### config.mk
export PLATFORM = ihp-sg13g2
export DESIGN_NAME = mole_spawner
export DESIGN_NICKNAME = d
export VERILOG_FILES = /design/src/rtl/mole_spawner.sv
export SDC_FILE = /design/constraint.sdc
export NUM_CORES = 1
export LEC_CHECK = 0
export ABC_CLOCK_PERIOD_IN_PS = 2100
export BUFFER_PORTS_ARGS = -buffer_cell sg13g2_buf_4
export CORE_MARGIN = 20
export CORE_UTILIZATION = 55
export CTS_CLUSTER_DIAMETER = 30
export DETAILED_ROUTE_END_ITERATION = 7
export GPL_TIMING_DRIVEN = 0
export PLACE_DENSITY = 0.77
export SLEW_MARGIN = 20
export SYNTH_ARGS = -nofsm -noshare
export SYNTH_HDL_FRONTEND = slang
export SYNTH_SLANG_ARGS = --single-unit
### constraint.sdc
create_clock -name game_clk -period 2.1 [get_ports game_clk]
set_clock_uncertainty 0.15 [all_clocks]
set_input_delay 0.21 -clock game_clk [delete_from_list [all_inputs] [get_ports game_clk]]
set_output_delay 0.21 -clock game_clk [all_outputs]
set_load 0.005 [all_outputs]
### src/rtl/mole_spawner.sv
// Whack-a-mole round controller: spawns moles on 8 slots, times their lives,
// scores whacks and misses, and ends the round on timeout or too many misses.
// Ports:
//   game_clk, rst       clock and synchronous active-high reset
//   start               level; starts a round from IDLE or OVER (ignored in PLAY)
//   rand_byte[7:0]      random byte, bits [2:0] pick the spawn slot
//                       (the port cannot be called "rand", which is a reserved word)
//   sw[7:0]             raw player switches; any edge on bit i whacks slot i
//   led[7:0]            lit moles
//   hit_count[3:0]      moles whacked in the previous cycle (one-cycle pulse value)
//   miss_count[3:0]     moles expired this round, saturating at 15
//   time_left[11:0]     remaining round cycles
//   state[1:0]          IDLE=0, PLAY=1, OVER=2
// All outputs come straight from registers.
module mole_spawner #(
    parameter int LIFE_TICKS  = 50,
    parameter int SPAWN_GAP   = 25,
    parameter int ROUND_TICKS = 3000,
    parameter int MAX_MISSES  = 5
) (
    input  logic        game_clk,
    input  logic        rst,
    input  logic        start,
    input  logic [7:0]  rand_byte,
    input  logic [7:0]  sw,
    output logic [7:0]  led,
    output logic [3:0]  hit_count,
    output logic [3:0]  miss_count,
    output logic [11:0] time_left,
    output logic [1:0]  state
);

    localparam int LW = $clog2(LIFE_TICKS + 1);
    localparam int SW = (SPAWN_GAP > 1) ? $clog2(SPAWN_GAP) : 1;

    localparam logic [LW-1:0] LIFE_INIT  = LW'(LIFE_TICKS);
    localparam logic [LW-1:0] LIFE_ONE   = LW'(1);
    localparam logic [SW-1:0] GAP_LAST   = SW'(SPAWN_GAP - 1);
    localparam logic [SW-1:0] GAP_ONE    = SW'(1);
    localparam logic [11:0]   ROUND_INIT = 12'(ROUND_TICKS);
    localparam logic [3:0]    MISS_LIMIT = 4'(MAX_MISSES);

    typedef enum logic [1:0] {
        IDLE = 2'd0,
        PLAY = 2'd1,
        OVER = 2'd2
    } state_t;

    state_t        cur_state;
    state_t        nxt_state;

    logic [7:0]    sw_prev;
    logic [SW-1:0] spawn_cnt;
    logic [LW-1:0] life [8];

    logic [7:0]    led_n;
    logic [3:0]    hit_n;
    logic [3:0]    miss_n;
    logic [11:0]   time_n;
    logic [SW-1:0] spawn_n;
    logic [LW-1:0] life_n [8];

    logic [7:0]    toggle;
    logic [7:0]    hits;
    logic [7:0]    expire;
    logic [2:0]    slot;
    logic          spawn_now;
    logic [4:0]    miss_sum;
    logic          unused_rand;

    function automatic logic [3:0] popcount8(input logic [7:0] v);
        logic [3:0] c;
        c = 4'd0;
        for (int i = 0; i < 8; i++) begin
            c = c + {3'b000, v[i]};
        end
        return c;
    endfunction

    assign state       = cur_state;
    assign slot        = rand_byte[2:0];
    assign unused_rand = ^rand_byte[7:3];
    assign toggle      = sw ^ sw_prev;
    assign hits        = toggle & led;
    assign spawn_now   = (spawn_cnt == GAP_LAST);

    // A hit on a slot whose life is running out takes precedence: no miss.
    always_comb begin
        for (int i = 0; i < 8; i++) begin
            expire[i] = led[i] && (life[i] == LIFE_ONE) && !hits[i];
        end
    end

    assign miss_sum = {1'b0, miss_count} + {1'b0, popcount8(expire)};

    always_ff @(posedge game_clk) begin
        if (rst) begin
            cur_state <= IDLE;
        end else begin
            cur_state <= nxt_state;
        end
    end

    always_comb begin
        nxt_state = cur_state;
        led_n     = led;
        hit_n     = 4'd0;
        miss_n    = miss_count;
        time_n    = time_left;
        spawn_n   = spawn_cnt;
        life_n    = life;

        case (cur_state)
            PLAY: begin
                time_n  = time_left - 12'd1;
                spawn_n = spawn_now ? '0 : spawn_cnt + GAP_ONE;
                miss_n  = (miss_sum > 5'd15) ? 4'd15 : miss_sum[3:0];
                hit_n   = popcount8(hits);

                for (int i = 0; i < 8; i++) begin
                    if (hits[i] || expire[i]) begin
                        led_n[i]  = 1'b0;
                        life_n[i] = '0;
                    end else if (led[i]) begin
                        life_n[i] = life[i] - LIFE_ONE;
                    end
                end

                // Occupancy is judged on the registered led, so a spawn onto a
                // slot being hit or expiring this cycle is dropped.
                if (spawn_now && !led[slot]) begin
                    led_n[slot]  = 1'b1;
                    life_n[slot] = LIFE_INIT;
                end

                // miss_count here is the registered value, so the round ends
                // one cycle after the limit becomes visible.
                if ((time_left <= 12'd1) || (miss_count >= MISS_LIMIT)) begin
                    nxt_state = OVER;
                    led_n     = 8'h00;
                    hit_n     = 4'd0;
                end
            end

            IDLE, OVER: begin
                led_n = 8'h00;
                if (start) begin
                    nxt_state = PLAY;
                    miss_n    = 4'd0;
                    time_n    = ROUND_INIT;
                    spawn_n   = '0;
                    for (int i = 0; i < 8; i++) begin
                        life_n[i] = '0;
                    end
                end
            end

            default: begin
                nxt_state = IDLE;
                led_n     = 8'h00;
            end
        endcase
    end

    always_ff @(posedge game_clk) begin
        sw_prev <= sw;
        if (rst) begin
            led        <= 8'h00;
            hit_count  <= 4'd0;
            miss_count <= 4'd0;
            time_left  <= 12'd0;
            spawn_cnt  <= '0;
            for (int i = 0; i < 8; i++) begin
                life[i] <= '0;
            end
        end else begin
            led        <= led_n;
            hit_count  <= hit_n;
            miss_count <= miss_n;
            time_left  <= time_n;
            spawn_cnt  <= spawn_n;
            for (int i = 0; i < 8; i++) begin
                life[i] <= life_n[i];
            end
        end
    end

endmodule

==> results of run 1 <==
-- final cells by class --
class	instances	area share, %
Multi-Input combinational cell	568	44.1
Tie cell	91	5.15
Clock inverter	5	0.212
Timing Repair Buffer	94	9.08
Clock buffer	17	3.06
Sequential cell	91	34.8
Buffer	40	2.79
Inverter	19	0.807
-- sequential cells by signal (all words and copies together), names as in the netlist --
register / count
life: 48
time_left: 12
led: 8
sw_prev: 8
spawn_cnt: 5
hit_count: 4
miss_count: 4
state: 2
-- power by group --
group          total (mW)  internal [mW]  switching (mW)
combinational       0.454          0.178           0.276
clock                1.05          0.582           0.464
sequential           2.43           2.40          0.0295
total                3.93           3.16           0.770
-- how the worst max path moves through the flow --
stage	startpoint	to	slack (ns)	depth (start not counted)
5_1_grt	miss_count[0]	miss_count[2]	-0.18	14
6_report	led[4]	miss_count[2]	-0.08	14
3_5_place_dp	miss_count[0]	miss_count[2]	-0.37	12
2_1_floorplan	led[4]	miss_count[2]	0.009	12
4_1_cts	led[4]	miss_count[2]	-0.03	14
3_3_place_gp	sw[7]	miss_count[2]	-0.24	12
-- what timing repair did --
| action | 4_1_cts | 5_1_grt |
|---|---|---|
| pin swaps | 17 | 13 |
| setup endpoints to repair | 27 | 52 |
| hold buffers | 10 | 0 |
| endpoints found under the hold margin | 11 | 0 |
| gates resized for setup | 21 | 22 |
| setup buffers | 8 | 12 |
-- critical path: cells and delay by family, from the launching register on --
kind                   cells  cell delay, ns
AO/OA/AOI/OAI              4            0.62
XOR/XNOR                   1            0.12
buffers and inverters      4            0.37
flip-flops                 1            0.19
AND/OR/NAND/NOR            5            0.59
-- cell families (layout without fill, tap and decap cells) --
logic type	Yosys count	count (layout)	synth area share, %
and+or+nand+nor	333	333	27.8
AOI/OAI and AO/OA	177	177	16.9
DFF	91	91	42.6
buffers and inverters	63	175	4.45
xor gates and xnor gates	54	54	7.49
muxes	4	4	0.693
other	1	91	0.0693
-- stage by stage --
step / hold WS, ns / power [mW] / setup TNS [ns] / std cells
5_1_grt: 0.00664 / 4.06 / -0.623 / 925
3_3_place_gp: 0.145 / 2.82 / -1.01 / 853
4_1_cts: 0.00867 / 3.92 / -0.0319 / 915
6_report: 0.0277 / 3.93 / -0.189 / 925
2_1_floorplan: 0.0922 / 2.68 / 0 / 813
3_5_place_dp: 0.158 / 2.85 / -3.37 / 877
-- synthesized netlist by cell type (all sizes together) (24+ instances only) --
cell type | instances | share of area [%]
dfrbpq | 91 | 43
nor2 | 73 | 5.1
o21ai | 72 | 6.2
nand2 | 68 | 4.7
a21oi | 56 | 4.9
buf | 44 | 3.5
nor2b | 35 | 3.1
xnor2 | 32 | 4.4
nand2b | 29 | 2.5
nor3 | 29 | 2.6
and2 | 24 | 2.1
-- metal layers --
| layer | vias to the layer above | GRT usage [%] |
|---|---|---|
| Metal5 | - | 0 |
| Metal1 | 2874 | - |
| Metal4 | 14 | 0.821 |
| Metal2 | 2645 | 25.4 |
| Metal3 | 318 | 14.7 |
==> run_summary.xml, run 1 <==
<?xml version="1.0" encoding="UTF-8"?>
<metrics>
  <group name="grt">
    <metric name="grt_pass1_wl" unit="um">35600</metric>
    <metric name="initial_antenna_violation_count" unit="">0</metric>
    <metric name="grt_pass1_vias" unit="">5359</metric>
    <metric name="globalRouteOverflowTotal" unit="">0</metric>
    <metric name="gr-usage-all-layers" unit="%">9.90</metric>
    <metric name="grt_max_degree" unit="">17</metric>
  </group>
  <group name="cells_and_area">
    <metric name="fillerInstances" unit="">891</metric>
    <metric name="layout.core_utilization" unit="%">70.3</metric>
    <metric name="area_added_between_synthesis_and_finish" unit="%">22.4</metric>
    <metric name="ff_latch_area" unit="sq mm">0.00446</metric>
    <metric name="layout.nets" unit="">941</metric>
    <metric name="final_layout_size_suffix_gt1_share" unit="%">11.8</metric>
    <metric name="multiInputGateArea" unit="sq mm">0.00565</metric>
    <metric name="final_cell_area" unit="sq mm">0.0128</metric>
    <metric name="top_library_cells_by_usage_in_the_layout_fill_and_taps_aside" unit="">sg13g2_tiehi, sg13g2_dfrbpq_1, sg13g2_o21ai_1</metric>
    <metric name="most_common_cell_after_layout_fill_and_taps_aside" unit="">sg13g2_tiehi</metric>
    <metric name="antenna_cells" unit="">0</metric>
  </group>
  <group name="clock_network">
    <metric name="clk_root_buffer_cell" unit="">sg13g2_buf_4</metric>
    <metric name="tritoncts_num_sinks" unit="">91</metric>
    <metric name="insertion_delay" unit="ns">0.34</metric>
    <metric name="depth_of_the_cts_h_tree" unit="">4</metric>
    <metric name="clkSlewWorstSetupHoldPaths" unit="ns">0.04</metric>
    <metric name="numCtsBuffers" unit="">17</metric>
    <metric name="clk_path_buf_depth" unit="">2</metric>
    <metric name="clock_tree_from_tritoncts" unit="">built</metric>
  </group>
  <group name="critical_path">
    <metric name="worst_setup_path_start_kind" unit="">flop</metric>
    <metric name="critPathRequiredTime" unit="ns">2.14</metric>
    <metric name="worst-r2r-cell-count" unit="">14</metric>
    <metric name="critPathCaptureType" unit="">flop</metric>
    <metric name="ff2ff_setup_slack" unit="ns">-0.08</metric>
    <metric name="cp_slowest_stage_delay" unit="ns">0.22</metric>
    <metric name="rr_endpoint" unit="">miss_count[2]</metric>
    <metric name="path_cells" unit="">buf_8 -&gt; and2_2 -&gt; and4_1 -&gt; buf_8 -&gt; a22oi_1 -&gt; a221oi_1 -&gt; xnor2_1 -&gt; buf_2 -&gt; buf_8 -&gt; or3_2 -&gt; and3_1 -&gt; a221oi_1 -&gt; nor4_1 -&gt; a221oi_1</metric>
    <metric name="worstPathArrival" unit="ns">2.22</metric>
    <metric name="worst-path-max-fanout" unit="">7</metric>
    <metric name="criticalPathCategory" unit="">flop to flop</metric>
    <metric name="slowest_library_cell_on_the_worst_path" unit="">sg13g2_a221oi_1</metric>
    <metric name="crit-reg2reg-launch" unit="">led[4]</metric>
  </group>
  <group name="sta">
    <metric name="maxClockFrequency" unit="MHz">458</metric>
    <metric name="setup_repair_after_global_routing_missed_its_margin" unit="">yes</metric>
    <metric name="fanout_violations" unit="">1</metric>
    <metric name="finalCritPeriodShare" unit="%">104</metric>
    <metric name="final-max-slew-violation-count" unit="">0</metric>
    <metric name="count_of_final_setup_violators" unit="">4</metric>
    <metric name="finalCriticalPeriod" unit="ns">2.18</metric>
    <metric name="max-slew-margin-rel" unit="%">86.0</metric>
    <metric name="final_number_of_hold_violating_endpoints" unit="">0</metric>
    <metric name="tightest_slew" unit="ns">0.352</metric>
    <metric name="setup_slack" unit="ns">-0.0824</metric>
  </group>
  <group name="flow_run">
    <metric name="cap_viol_max_count" unit="">0</metric>
  </group>
  <group name="placement">
    <metric name="detailed_place_hpwl" unit="um">17700</metric>
    <metric name="pre_cts_ws" unit="ns">-0.371</metric>
    <metric name="gpl.final_weighted_congestion" unit="">0.468</metric>
    <metric name="placed_cell_area" unit="sq mm">0.0119</metric>
    <metric name="port_buffers" unit="">40</metric>
  </group>
  <group name="floorplan">
    <metric name="floorplan.die.height" unit="um">178</metric>
    <metric name="boundaryPins" unit="">49</metric>
    <metric name="area_enclosed_by_the_die_boundary" unit="sq mm">0.0317</metric>
    <metric name="initial_cell_density_of_the_core" unit="%">57.4</metric>
    <metric name="core_region_area" unit="sq mm">0.0182</metric>
    <metric name="chipWidth" unit="um">178</metric>
    <metric name="core.rowCount" unit="">35</metric>
    <metric name="nWellTaps" unit="">0</metric>
  </group>
  <group name="status">
    <metric name="violations" unit="">max-fanout violations, negative setup slack</metric>
    <metric name="outcome" unit="">finished with violations</metric>
  </group>
  <group name="route">
    <metric name="initialDrtViolationCount" unit="">536</metric>
    <metric name="dr.max_layer_used" unit="">Metal5</metric>
    <metric name="dr_total_vias" unit="">5851</metric>
    <metric name="metal3_length" unit="um">9600</metric>
    <metric name="drt_first_pass_iters" unit="">5</metric>
    <metric name="drt.antenna.violating_nets" unit="">0</metric>
    <metric name="wl_per_cell" unit="um">25.2</metric>
    <metric name="vias_per_cell" unit="">6.33</metric>
    <metric name="drt-total-wl" unit="um">23300</metric>
    <metric name="wl_metal2" unit="um">11600</metric>
    <metric name="route.metal4.wl" unit="um">1990</metric>
    <metric name="drc" unit="">0</metric>
  </group>
  <group name="synth">
    <metric name="synth_area" unit="sq mm">0.0105</metric>
    <metric name="yosys_warning_total" unit="">1</metric>
    <metric name="yosysSeqAreaShare" unit="%">42.6</metric>
    <metric name="synth.ff_latch_count" unit="">91</metric>
    <metric name="netlist_instances" unit="">723</metric>
    <metric name="synth_cell_types" unit="">36</metric>
    <metric name="ys.flop_type" unit="">sg13g2_dfrbpq_1</metric>
    <metric name="syn_area_per_cell" unit="sq um">14.5</metric>
  </group>
  <group name="power">
    <metric name="power.leakage" unit="nW">406</metric>
    <metric name="power_per_cell_area" unit="mW/mm^2">307</metric>
    <metric name="vdd_drop_max" unit="mV">6.41</metric>
  </group>
  <group name="worst_hold_path">
    <metric name="timing.hold.worst.class" unit="">input port to flop</metric>
    <metric name="worst_hold_start" unit="">rand_byte[2]</metric>
    <metric name="holdPathStages" unit="">3</metric>
    <metric name="hold-path-endpoint" unit="">led[6]</metric>
  </group>
</metrics>
(Power assumes the default switching activity.)
==> inputs of run 2 (changes only) <==
--- a/config.mk
+++ b/config.mk
@@ -7,12 +7,13 @@
 export LEC_CHECK = 0
 export ABC_CLOCK_PERIOD_IN_PS = 2100
 export BUFFER_PORTS_ARGS = -buffer_cell sg13g2_buf_4
-export CORE_MARGIN = 20
-export CORE_UTILIZATION = 55
+export CORE_MARGIN = 18
+export CORE_UTILIZATION = 40
 export CTS_CLUSTER_DIAMETER = 30
 export DETAILED_ROUTE_END_ITERATION = 7
 export GPL_TIMING_DRIVEN = 0
-export PLACE_DENSITY = 0.77
+export MAX_ROUTING_LAYER = Metal4
+export PLACE_DENSITY = 0.58
 export SLEW_MARGIN = 20
 export SYNTH_ARGS = -nofsm -noshare
 export SYNTH_HDL_FRONTEND = slang
==> run 2 against run 1 <==
The run still ends with max-fanout violations, negative setup slack unresolved. Critical path depth down 2. Maximum frequency grew 0.95%. First-iteration DRC count fell by 28%. Largest power group unchanged. Sequential cell count is the same. Critical path type unchanged. Clock power rose by 63%. Power is 16% higher. Cell count increased by 0.11%. Largest cell class unchanged. Die area rose by 24%.
==> run_summary.xml, run 2 (same netlist as run 1, synthesis figures left out) <==
<?xml version="1.0" encoding="UTF-8"?>
<metrics>
  <group name="power">
    <metric name="finalPower" unit="mW">4.57</metric>
    <metric name="power_frac_seq" unit="%">53.3</metric>
    <metric name="comb_power_share" unit="%">9.2</metric>
    <metric name="clock_power_share" unit="%">37.5</metric>
    <metric name="power.leakage" unit="nW">847</metric>
    <metric name="vdd_drop_max" unit="mV">28.8</metric>
    <metric name="power_switching_share" unit="%">18.7</metric>
    <metric name="power_per_cell_area" unit="mW/mm^2">348</metric>
    <metric name="power.switching" unit="mW">0.852</metric>
    <metric name="internal-power" unit="mW">3.71</metric>
  </group>
  <group name="grt">
    <metric name="initial_antenna_violation_count" unit="">0</metric>
    <metric name="gr-usage-all-layers" unit="%">11.5</metric>
    <metric name="grt_pass1_vias" unit="">5682</metric>
    <metric name="grt_max_degree" unit="">17</metric>
    <metric name="globalRouteOverflowTotal" unit="">0</metric>
    <metric name="grt_pass1_wl" unit="um">37000</metric>
  </group>
  <group name="cells_and_area">
    <metric name="final_layout_size_suffix_gt1_share" unit="%">12.1</metric>
    <metric name="final_cell_area" unit="sq mm">0.0131</metric>
    <metric name="largest_register_ff_count" unit="">48</metric>
    <metric name="regMostFlops" unit="">life</metric>
    <metric name="antenna_cells" unit="">0</metric>
    <metric name="top_library_cells_by_usage_in_the_layout_fill_and_taps_aside" unit="">sg13g2_tiehi, sg13g2_dfrbpq_1, sg13g2_o21ai_1</metric>
    <metric name="most_common_cell_after_layout_fill_and_taps_aside" unit="">sg13g2_tiehi</metric>
    <metric name="area_added_between_synthesis_and_finish" unit="%">25.3</metric>
    <metric name="reg_top3" unit="">life (48), time_left (12)</metric>
    <metric name="layout.nets" unit="">942</metric>
    <metric name="finalNonFillerCells" unit="">926</metric>
  </group>
  <group name="floorplan">
    <metric name="boundaryPins" unit="">49</metric>
    <metric name="initial_cell_density_of_the_core" unit="%">40.9</metric>
    <metric name="chipWidth" unit="um">198</metric>
    <metric name="nWellTaps" unit="">0</metric>
    <metric name="area_enclosed_by_the_die_boundary" unit="sq mm">0.0391</metric>
    <metric name="floorplan.die.height" unit="um">198</metric>
    <metric name="core.rowCount" unit="">42</metric>
    <metric name="core_region_area" unit="sq mm">0.0256</metric>
  </group>
  <group name="route">
    <metric name="drt.antenna.violating_nets" unit="">0</metric>
    <metric name="initialDrtViolationCount" unit="">384</metric>
    <metric name="drc" unit="">0</metric>
    <metric name="drt-total-wl" unit="um">23800</metric>
    <metric name="dr_total_vias" unit="">5722</metric>
    <metric name="vias_per_cell" unit="">6.18</metric>
    <metric name="drt_first_pass_iters" unit="">5</metric>
    <metric name="wl_per_cell" unit="um">25.7</metric>
  </group>
  <group name="sta">
    <metric name="finalCritPeriodShare" unit="%">103</metric>
    <metric name="final.setup.tns" unit="ns">-0.0619</metric>
    <metric name="maxClockFrequency" unit="MHz">463</metric>
    <metric name="setup_repair_after_global_routing_missed_its_margin" unit="">yes</metric>
    <metric name="finalCriticalPeriod" unit="ns">2.16</metric>
    <metric name="setup_slack" unit="ns">-0.0619</metric>
    <metric name="max-slew-margin-rel" unit="%">85.3</metric>
    <metric name="fanout_violations" unit="">1</metric>
    <metric name="tightest_slew" unit="ns">0.368</metric>
    <metric name="final-max-slew-violation-count" unit="">0</metric>
    <metric name="count_of_final_setup_violators" unit="">1</metric>
    <metric name="final_number_of_hold_violating_endpoints" unit="">0</metric>
  </group>
  <group name="placement">
    <metric name="pre_cts_ws" unit="ns">-0.432</metric>
    <metric name="dpl.cell_count" unit="">877</metric>
    <metric name="gpl.final_weighted_congestion" unit="">0.610</metric>
    <metric name="detailed_place_hpwl" unit="um">18400</metric>
    <metric name="placed_cell_area" unit="sq mm">0.0119</metric>
    <metric name="port_buffers" unit="">40</metric>
  </group>
  <group name="worst_hold_path">
    <metric name="timing.hold.worst.class" unit="">input port to flop</metric>
    <metric name="hold-path-endpoint" unit="">hit_count[3]</metric>
    <metric name="worst_hold_start" unit="">rst</metric>
    <metric name="holdPathStages" unit="">3</metric>
  </group>
  <group name="critical_path">
    <metric name="cp_slowest_stage_delay" unit="ns">0.22</metric>
    <metric name="rr_endpoint" unit="">miss_count[2]</metric>
    <metric name="path_cells" unit="">buf_2 -&gt; buf_8 -&gt; nand4_1 -&gt; buf_1 -&gt; nor2_1 -&gt; or4_1 -&gt; nand3_1 -&gt; o21ai_1 -&gt; nand3_1 -&gt; a221oi_1 -&gt; nor4_2 -&gt; a221oi_1</metric>
    <metric name="worst-path-max-fanout" unit="">8</metric>
    <metric name="timing.critical_path.from" unit="">led[7]</metric>
    <metric name="critPathCaptureType" unit="">flop</metric>
    <metric name="criticalPathCategory" unit="">flop to flop</metric>
    <metric name="crit-reg2reg-launch" unit="">led[7]</metric>
    <metric name="slowest_library_cell_on_the_worst_path" unit="">sg13g2_a221oi_1</metric>
    <metric name="worst_setup_path_start_kind" unit="">flop</metric>
    <metric name="worst-r2r-cell-count" unit="">12</metric>
    <metric name="critPathRequiredTime" unit="ns">2.11</metric>
    <metric name="ff2ff_setup_slack" unit="ns">-0.06</metric>
    <metric name="worstPathArrival" unit="ns">2.17</metric>
  </group>
  <group name="clock_network">
    <metric name="numCtsBuffers" unit="">17</metric>
    <metric name="depth_of_the_cts_h_tree" unit="">4</metric>
    <metric name="tritoncts_num_sinks" unit="">91</metric>
    <metric name="clk_path_buf_depth" unit="">2</metric>
    <metric name="clkSlewWorstSetupHoldPaths" unit="ns">0.03</metric>
    <metric name="clk_root_buffer_cell" unit="">sg13g2_buf_8</metric>
    <metric name="clock_tree_from_tritoncts" unit="">built</metric>
    <metric name="insertion_delay" unit="ns">0.30</metric>
  </group>
  <group name="status">
    <metric name="outcome" unit="">finished with violations</metric>
    <metric name="violations" unit="">max-fanout violations, negative setup slack</metric>
  </group>
  <group name="flow_run">
    <metric name="cap_viol_max_count" unit="">0</metric>
  </group>
</metrics>
## run 2: worst max-delay path: cells and delay by family, from the launching register on
family / cells / cell delay [ns]
AO/OA/AOI/OAI: 3 / 0.57
AND/OR/NAND/NOR: 6 / 0.79
flip-flops: 1 / 0.19
buffers and inverters: 3 / 0.32
## run 2: worst max path at each step
| stage | to | slack, ns | depth (start not counted) |
|---|---|---|---|
| floorplan | miss_count[2] | 0.009 | 12 |
| detailed placement | miss_count[1] | -0.43 | 13 |
| global route | miss_count[2] | -0.22 | 13 |
| CTS | life[25] | 0.0007 | 13 |
| global placement | miss_count[0] | -0.30 | 13 |
| finish | miss_count[2] | -0.06 | 12 |
## run 2: final cells by class
cell class	count	area, sq um
Clock inverter	5	27.2
Inverter	19	105
Multi-Input combinational cell	568	5680
Sequential cell	91	4470
Fill cell	1504	12500
Timing Repair Buffer	99	1140
Tie cell	91	660
Buffer	36	287
Clock buffer	17	749
## run 2: timing repair
item / 4_1_cts / 5_1_grt
pin swaps: 15 / 21
hold buffers: 8 / 0
setup endpoints to repair: 25 / 59
endpoints found under the hold margin: 8 / 0
gates resized for setup: 24 / 22
setup buffers: 17 / 11
gates cloned: 0 / 0
## run 2: power by group through the flow
stage | Clock [mW] | Sequential [mW] | Combinational [mW]
2_1_floorplan | 0 | 2.45 | 0.230
3_5_place_dp | 0 | 2.45 | 0.396
3_3_place_gp | 0 | 2.45 | 0.374
4_1_cts | 1.74 | 2.43 | 0.417
5_1_grt | 1.82 | 2.44 | 0.468
6_report | 1.71 | 2.43 | 0.422
## run 2: routing by layer
metal   GRT usage, %  wire (um)  vias up
Metal3          13.1      10600      224
Metal5             -          0        -
Metal2          20.6      11700     2621
Metal4         0.318       1530        0
Metal1             -          -     2877
## run 2: through the flow
stage	hold slack, ns	util (%)
floorplan	0.0922	-
global placement	0.144	45.7
detailed placement	0.154	46.4
CTS	0.0138	50.5
global route	0.0254	51.2
finish	0.0272	51.2
==> inputs of run 3 (changes only) <==
--- a/config.mk
+++ b/config.mk
@@ -11,10 +11,10 @@
 export CORE_UTILIZATION = 40
 export CTS_CLUSTER_DIAMETER = 30
 export DETAILED_ROUTE_END_ITERATION = 7
-export GPL_TIMING_DRIVEN = 0
 export MAX_ROUTING_LAYER = Metal4
 export PLACE_DENSITY = 0.58
-export SLEW_MARGIN = 20
+export RECOVER_POWER = 25
+export SLEW_MARGIN = 0
 export SYNTH_ARGS = -nofsm -noshare
 export SYNTH_HDL_FRONTEND = slang
 export SYNTH_SLANG_ARGS = --single-unit
==> run 3 against run 2 <==
Power shrank 1.3%. Critical path depth shrank 1. Combinational power shrank 8.8%. Worst setup slack gained 0.12 ns. Largest cell class unchanged. The flow finishes with violations (max-fanout violations). Sequential share of layout area is essentially flat.
==> run_summary.xml, run 3 (same netlist as run 1, synthesis figures left out) <==
<?xml version="1.0" encoding="UTF-8"?>
<metrics>
  <group name="cells_and_area">
    <metric name="reg_top3" unit="">life (48), time_left (12)</metric>
    <metric name="finalNonFillerCells" unit="">931</metric>
    <metric name="regMostFlops" unit="">life</metric>
    <metric name="top_library_cells_by_usage_in_the_layout_fill_and_taps_aside" unit="">sg13g2_tiehi, sg13g2_dfrbpq_1, sg13g2_o21ai_1, sg13g2_buf_1</metric>
    <metric name="final_cell_area" unit="sq mm">0.0131</metric>
    <metric name="area_added_between_synthesis_and_finish" unit="%">25.1</metric>
    <metric name="most_common_cell_after_layout_fill_and_taps_aside" unit="">sg13g2_tiehi</metric>
    <metric name="largest_register_ff_count" unit="">48</metric>
    <metric name="antenna_cells" unit="">0</metric>
    <metric name="layout.nets" unit="">947</metric>
    <metric name="final_layout_size_suffix_gt1_share" unit="%">11.2</metric>
  </group>
  <group name="power">
    <metric name="internal-power" unit="mW">3.71</metric>
    <metric name="clock_power_share" unit="%">37.4</metric>
    <metric name="vdd_drop_max" unit="mV">12.9</metric>
    <metric name="comb_power_share" unit="%">8.5</metric>
    <metric name="power.switching" unit="mW">0.797</metric>
    <metric name="power_frac_seq" unit="%">54.0</metric>
    <metric name="power_per_cell_area" unit="mW/mm^2">344</metric>
    <metric name="power_switching_share" unit="%">17.7</metric>
    <metric name="power.leakage" unit="nW">847</metric>
  </group>
  <group name="clock_network">
    <metric name="clk_root_buffer_cell" unit="">sg13g2_buf_8</metric>
    <metric name="clock_tree_from_tritoncts" unit="">built</metric>
    <metric name="numCtsBuffers" unit="">17</metric>
    <metric name="insertion_delay" unit="ns">0.32</metric>
    <metric name="tritoncts_num_sinks" unit="">91</metric>
    <metric name="clkSlewWorstSetupHoldPaths" unit="ns">0.03</metric>
    <metric name="clk_path_buf_depth" unit="">2</metric>
    <metric name="depth_of_the_cts_h_tree" unit="">4</metric>
  </group>
  <group name="worst_hold_path">
    <metric name="timing.hold.worst.class" unit="">input port to flop</metric>
    <metric name="worst_hold_start" unit="">start</metric>
  </group>
  <group name="critical_path">
    <metric name="crit-reg2reg-launch" unit="">life[35]</metric>
    <metric name="worst_setup_path_start_kind" unit="">flop</metric>
    <metric name="worst-path-max-fanout" unit="">6</metric>
    <metric name="critPathRequiredTime" unit="ns">2.11</metric>
    <metric name="criticalPathCategory" unit="">flop to flop</metric>
    <metric name="cp_slowest_stage_delay" unit="ns">0.24</metric>
    <metric name="slowest_library_cell_on_the_worst_path" unit="">sg13g2_and4_2</metric>
    <metric name="critPathCaptureType" unit="">flop</metric>
    <metric name="worstPathArrival" unit="ns">2.06</metric>
    <metric name="path_cells" unit="">nor3_2 -&gt; and4_2 -&gt; buf_1 -&gt; and4_1 -&gt; or4_1 -&gt; nand3_1 -&gt; o21ai_1 -&gt; nand3_1 -&gt; a221oi_1 -&gt; nor4_1 -&gt; a221oi_1</metric>
    <metric name="timing.critical_path.from" unit="">life[35]</metric>
  </group>
  <group name="sta">
    <metric name="finalCritPeriodShare" unit="%">97.3</metric>
    <metric name="maxClockFrequency" unit="MHz">489</metric>
    <metric name="tightest_slew" unit="ns">0.334</metric>
    <metric name="final-max-slew-violation-count" unit="">0</metric>
    <metric name="max-slew-margin-rel" unit="%">86.7</metric>
    <metric name="finalCriticalPeriod" unit="ns">2.04</metric>
    <metric name="count_of_final_setup_violators" unit="">0</metric>
    <metric name="final_number_of_hold_violating_endpoints" unit="">0</metric>
    <metric name="fanout_violations" unit="">1</metric>
    <metric name="hold_ws" unit="ns">0.0369</metric>
    <metric name="setup_repair_after_global_routing_missed_its_margin" unit="">yes</metric>
  </group>
  <group name="route">
    <metric name="drc" unit="">0</metric>
    <metric name="wl_metal2" unit="um">11300</metric>
    <metric name="drt-total-wl" unit="um">21100</metric>
    <metric name="initialDrtViolationCount" unit="">351</metric>
    <metric name="metal3_length" unit="um">8770</metric>
    <metric name="dr_total_vias" unit="">5575</metric>
    <metric name="route.metal4.wl" unit="um">1010</metric>
    <metric name="wl_per_cell" unit="um">22.6</metric>
    <metric name="vias_per_cell" unit="">5.99</metric>
    <metric name="drt.antenna.violating_nets" unit="">0</metric>
    <metric name="drt_first_pass_iters" unit="">5</metric>
  </group>
  <group name="floorplan">
    <metric name="initial_cell_density_of_the_core" unit="%">40.9</metric>
    <metric name="floorplan.die.height" unit="um">198</metric>
    <metric name="boundaryPins" unit="">49</metric>
    <metric name="area_enclosed_by_the_die_boundary" unit="sq mm">0.0391</metric>
    <metric name="core.rowCount" unit="">42</metric>
    <metric name="chipWidth" unit="um">198</metric>
    <metric name="core_region_area" unit="sq mm">0.0256</metric>
    <metric name="nWellTaps" unit="">0</metric>
  </group>
  <group name="grt">
    <metric name="grt_pass1_wl" unit="um">33600</metric>
    <metric name="initial_antenna_violation_count" unit="">0</metric>
    <metric name="globalRouteOverflowTotal" unit="">0</metric>
    <metric name="gr-usage-all-layers" unit="%">10.2</metric>
    <metric name="grt_max_degree" unit="">17</metric>
    <metric name="grt_pass1_vias" unit="">5528</metric>
  </group>
  <group name="placement">
    <metric name="gpl.final_weighted_congestion" unit="">0.638</metric>
    <metric name="port_buffers" unit="">43</metric>
    <metric name="dpl.cell_count" unit="">886</metric>
    <metric name="placed_cell_area" unit="sq mm">0.0119</metric>
    <metric name="detailed_place_hpwl" unit="um">16600</metric>
  </group>
  <group name="status">
    <metric name="outcome" unit="">finished with violations</metric>
    <metric name="violations" unit="">max-fanout violations</metric>
  </group>
  <group name="flow_run">
    <metric name="cap_viol_max_count" unit="">0</metric>
  </group>
</metrics>
[run 3: final timing paths]
kind                                       to  slack (ns)  cells past startpoint
worst max-delay path            miss_count[2]        0.06                     11
worst min-delay path                 state[1]        0.04                      4
worst max register to register  miss_count[2]        0.06                     11
worst min register to register       life[25]        0.16                      2
[run 3: critical path, delay by kind of cell, from the launching register on]
kind | cells | cell delay, ns
flops | 1 | 0.19
simple gates | 7 | 0.93
compound gates | 3 | 0.52
buf+inv | 1 | 0.10
[run 3: area by class of cell]
cell class                 count  area (sq um)
clock buffer                  17           749
multi-input combinational    568          5630
fill                        1520         12500
sequential                    91          4470
inverter                      19           103
clock inverter                 5          27.2
tie                           91           660
timing repair buffer         140          1470
[run 3: per-stage QoR]
step                      power, mW  utilization (%)   TNS, ns  worst slack (ns)
after floorplan                2.68                -         0           0.00907
after global placement         2.81             46.6  -0.00292          -0.00292
after detailed placement       2.82             46.6   -0.0349           -0.0349
after CTS                      4.55             50.3         0           0.00179
after global routing           4.69             51.2    -0.321            -0.111
final                          4.51             51.2         0            0.0565
[run 3: repair_timing]
item	4_1_cts	5_1_grt
gates resized for setup	0	33
pin swaps	1	30
hold buffers	10	0
setup buffers	1	13
endpoints found under the hold margin	16	0
endpoints found under the setup margin	1	12
[run 3: power groups by stage]
stage	logic, mW	clock network [mW]	registers (mW)
floorplan	0.230	0	2.45
global placement	0.359	0	2.45
detailed placement	0.366	0	2.46
CTS	0.380	1.73	2.43
global route	0.430	1.82	2.44
finish	0.385	1.69	2.44
[run 3: per-layer routing]
metal	up-vias	global-route usage, %	share of wire, %
Metal2	2497	18.7	54
Metal5	-	-	0
Metal3	188	11.3	42
Metal4	0	0.193	4.8
Metal1	2890	-	-
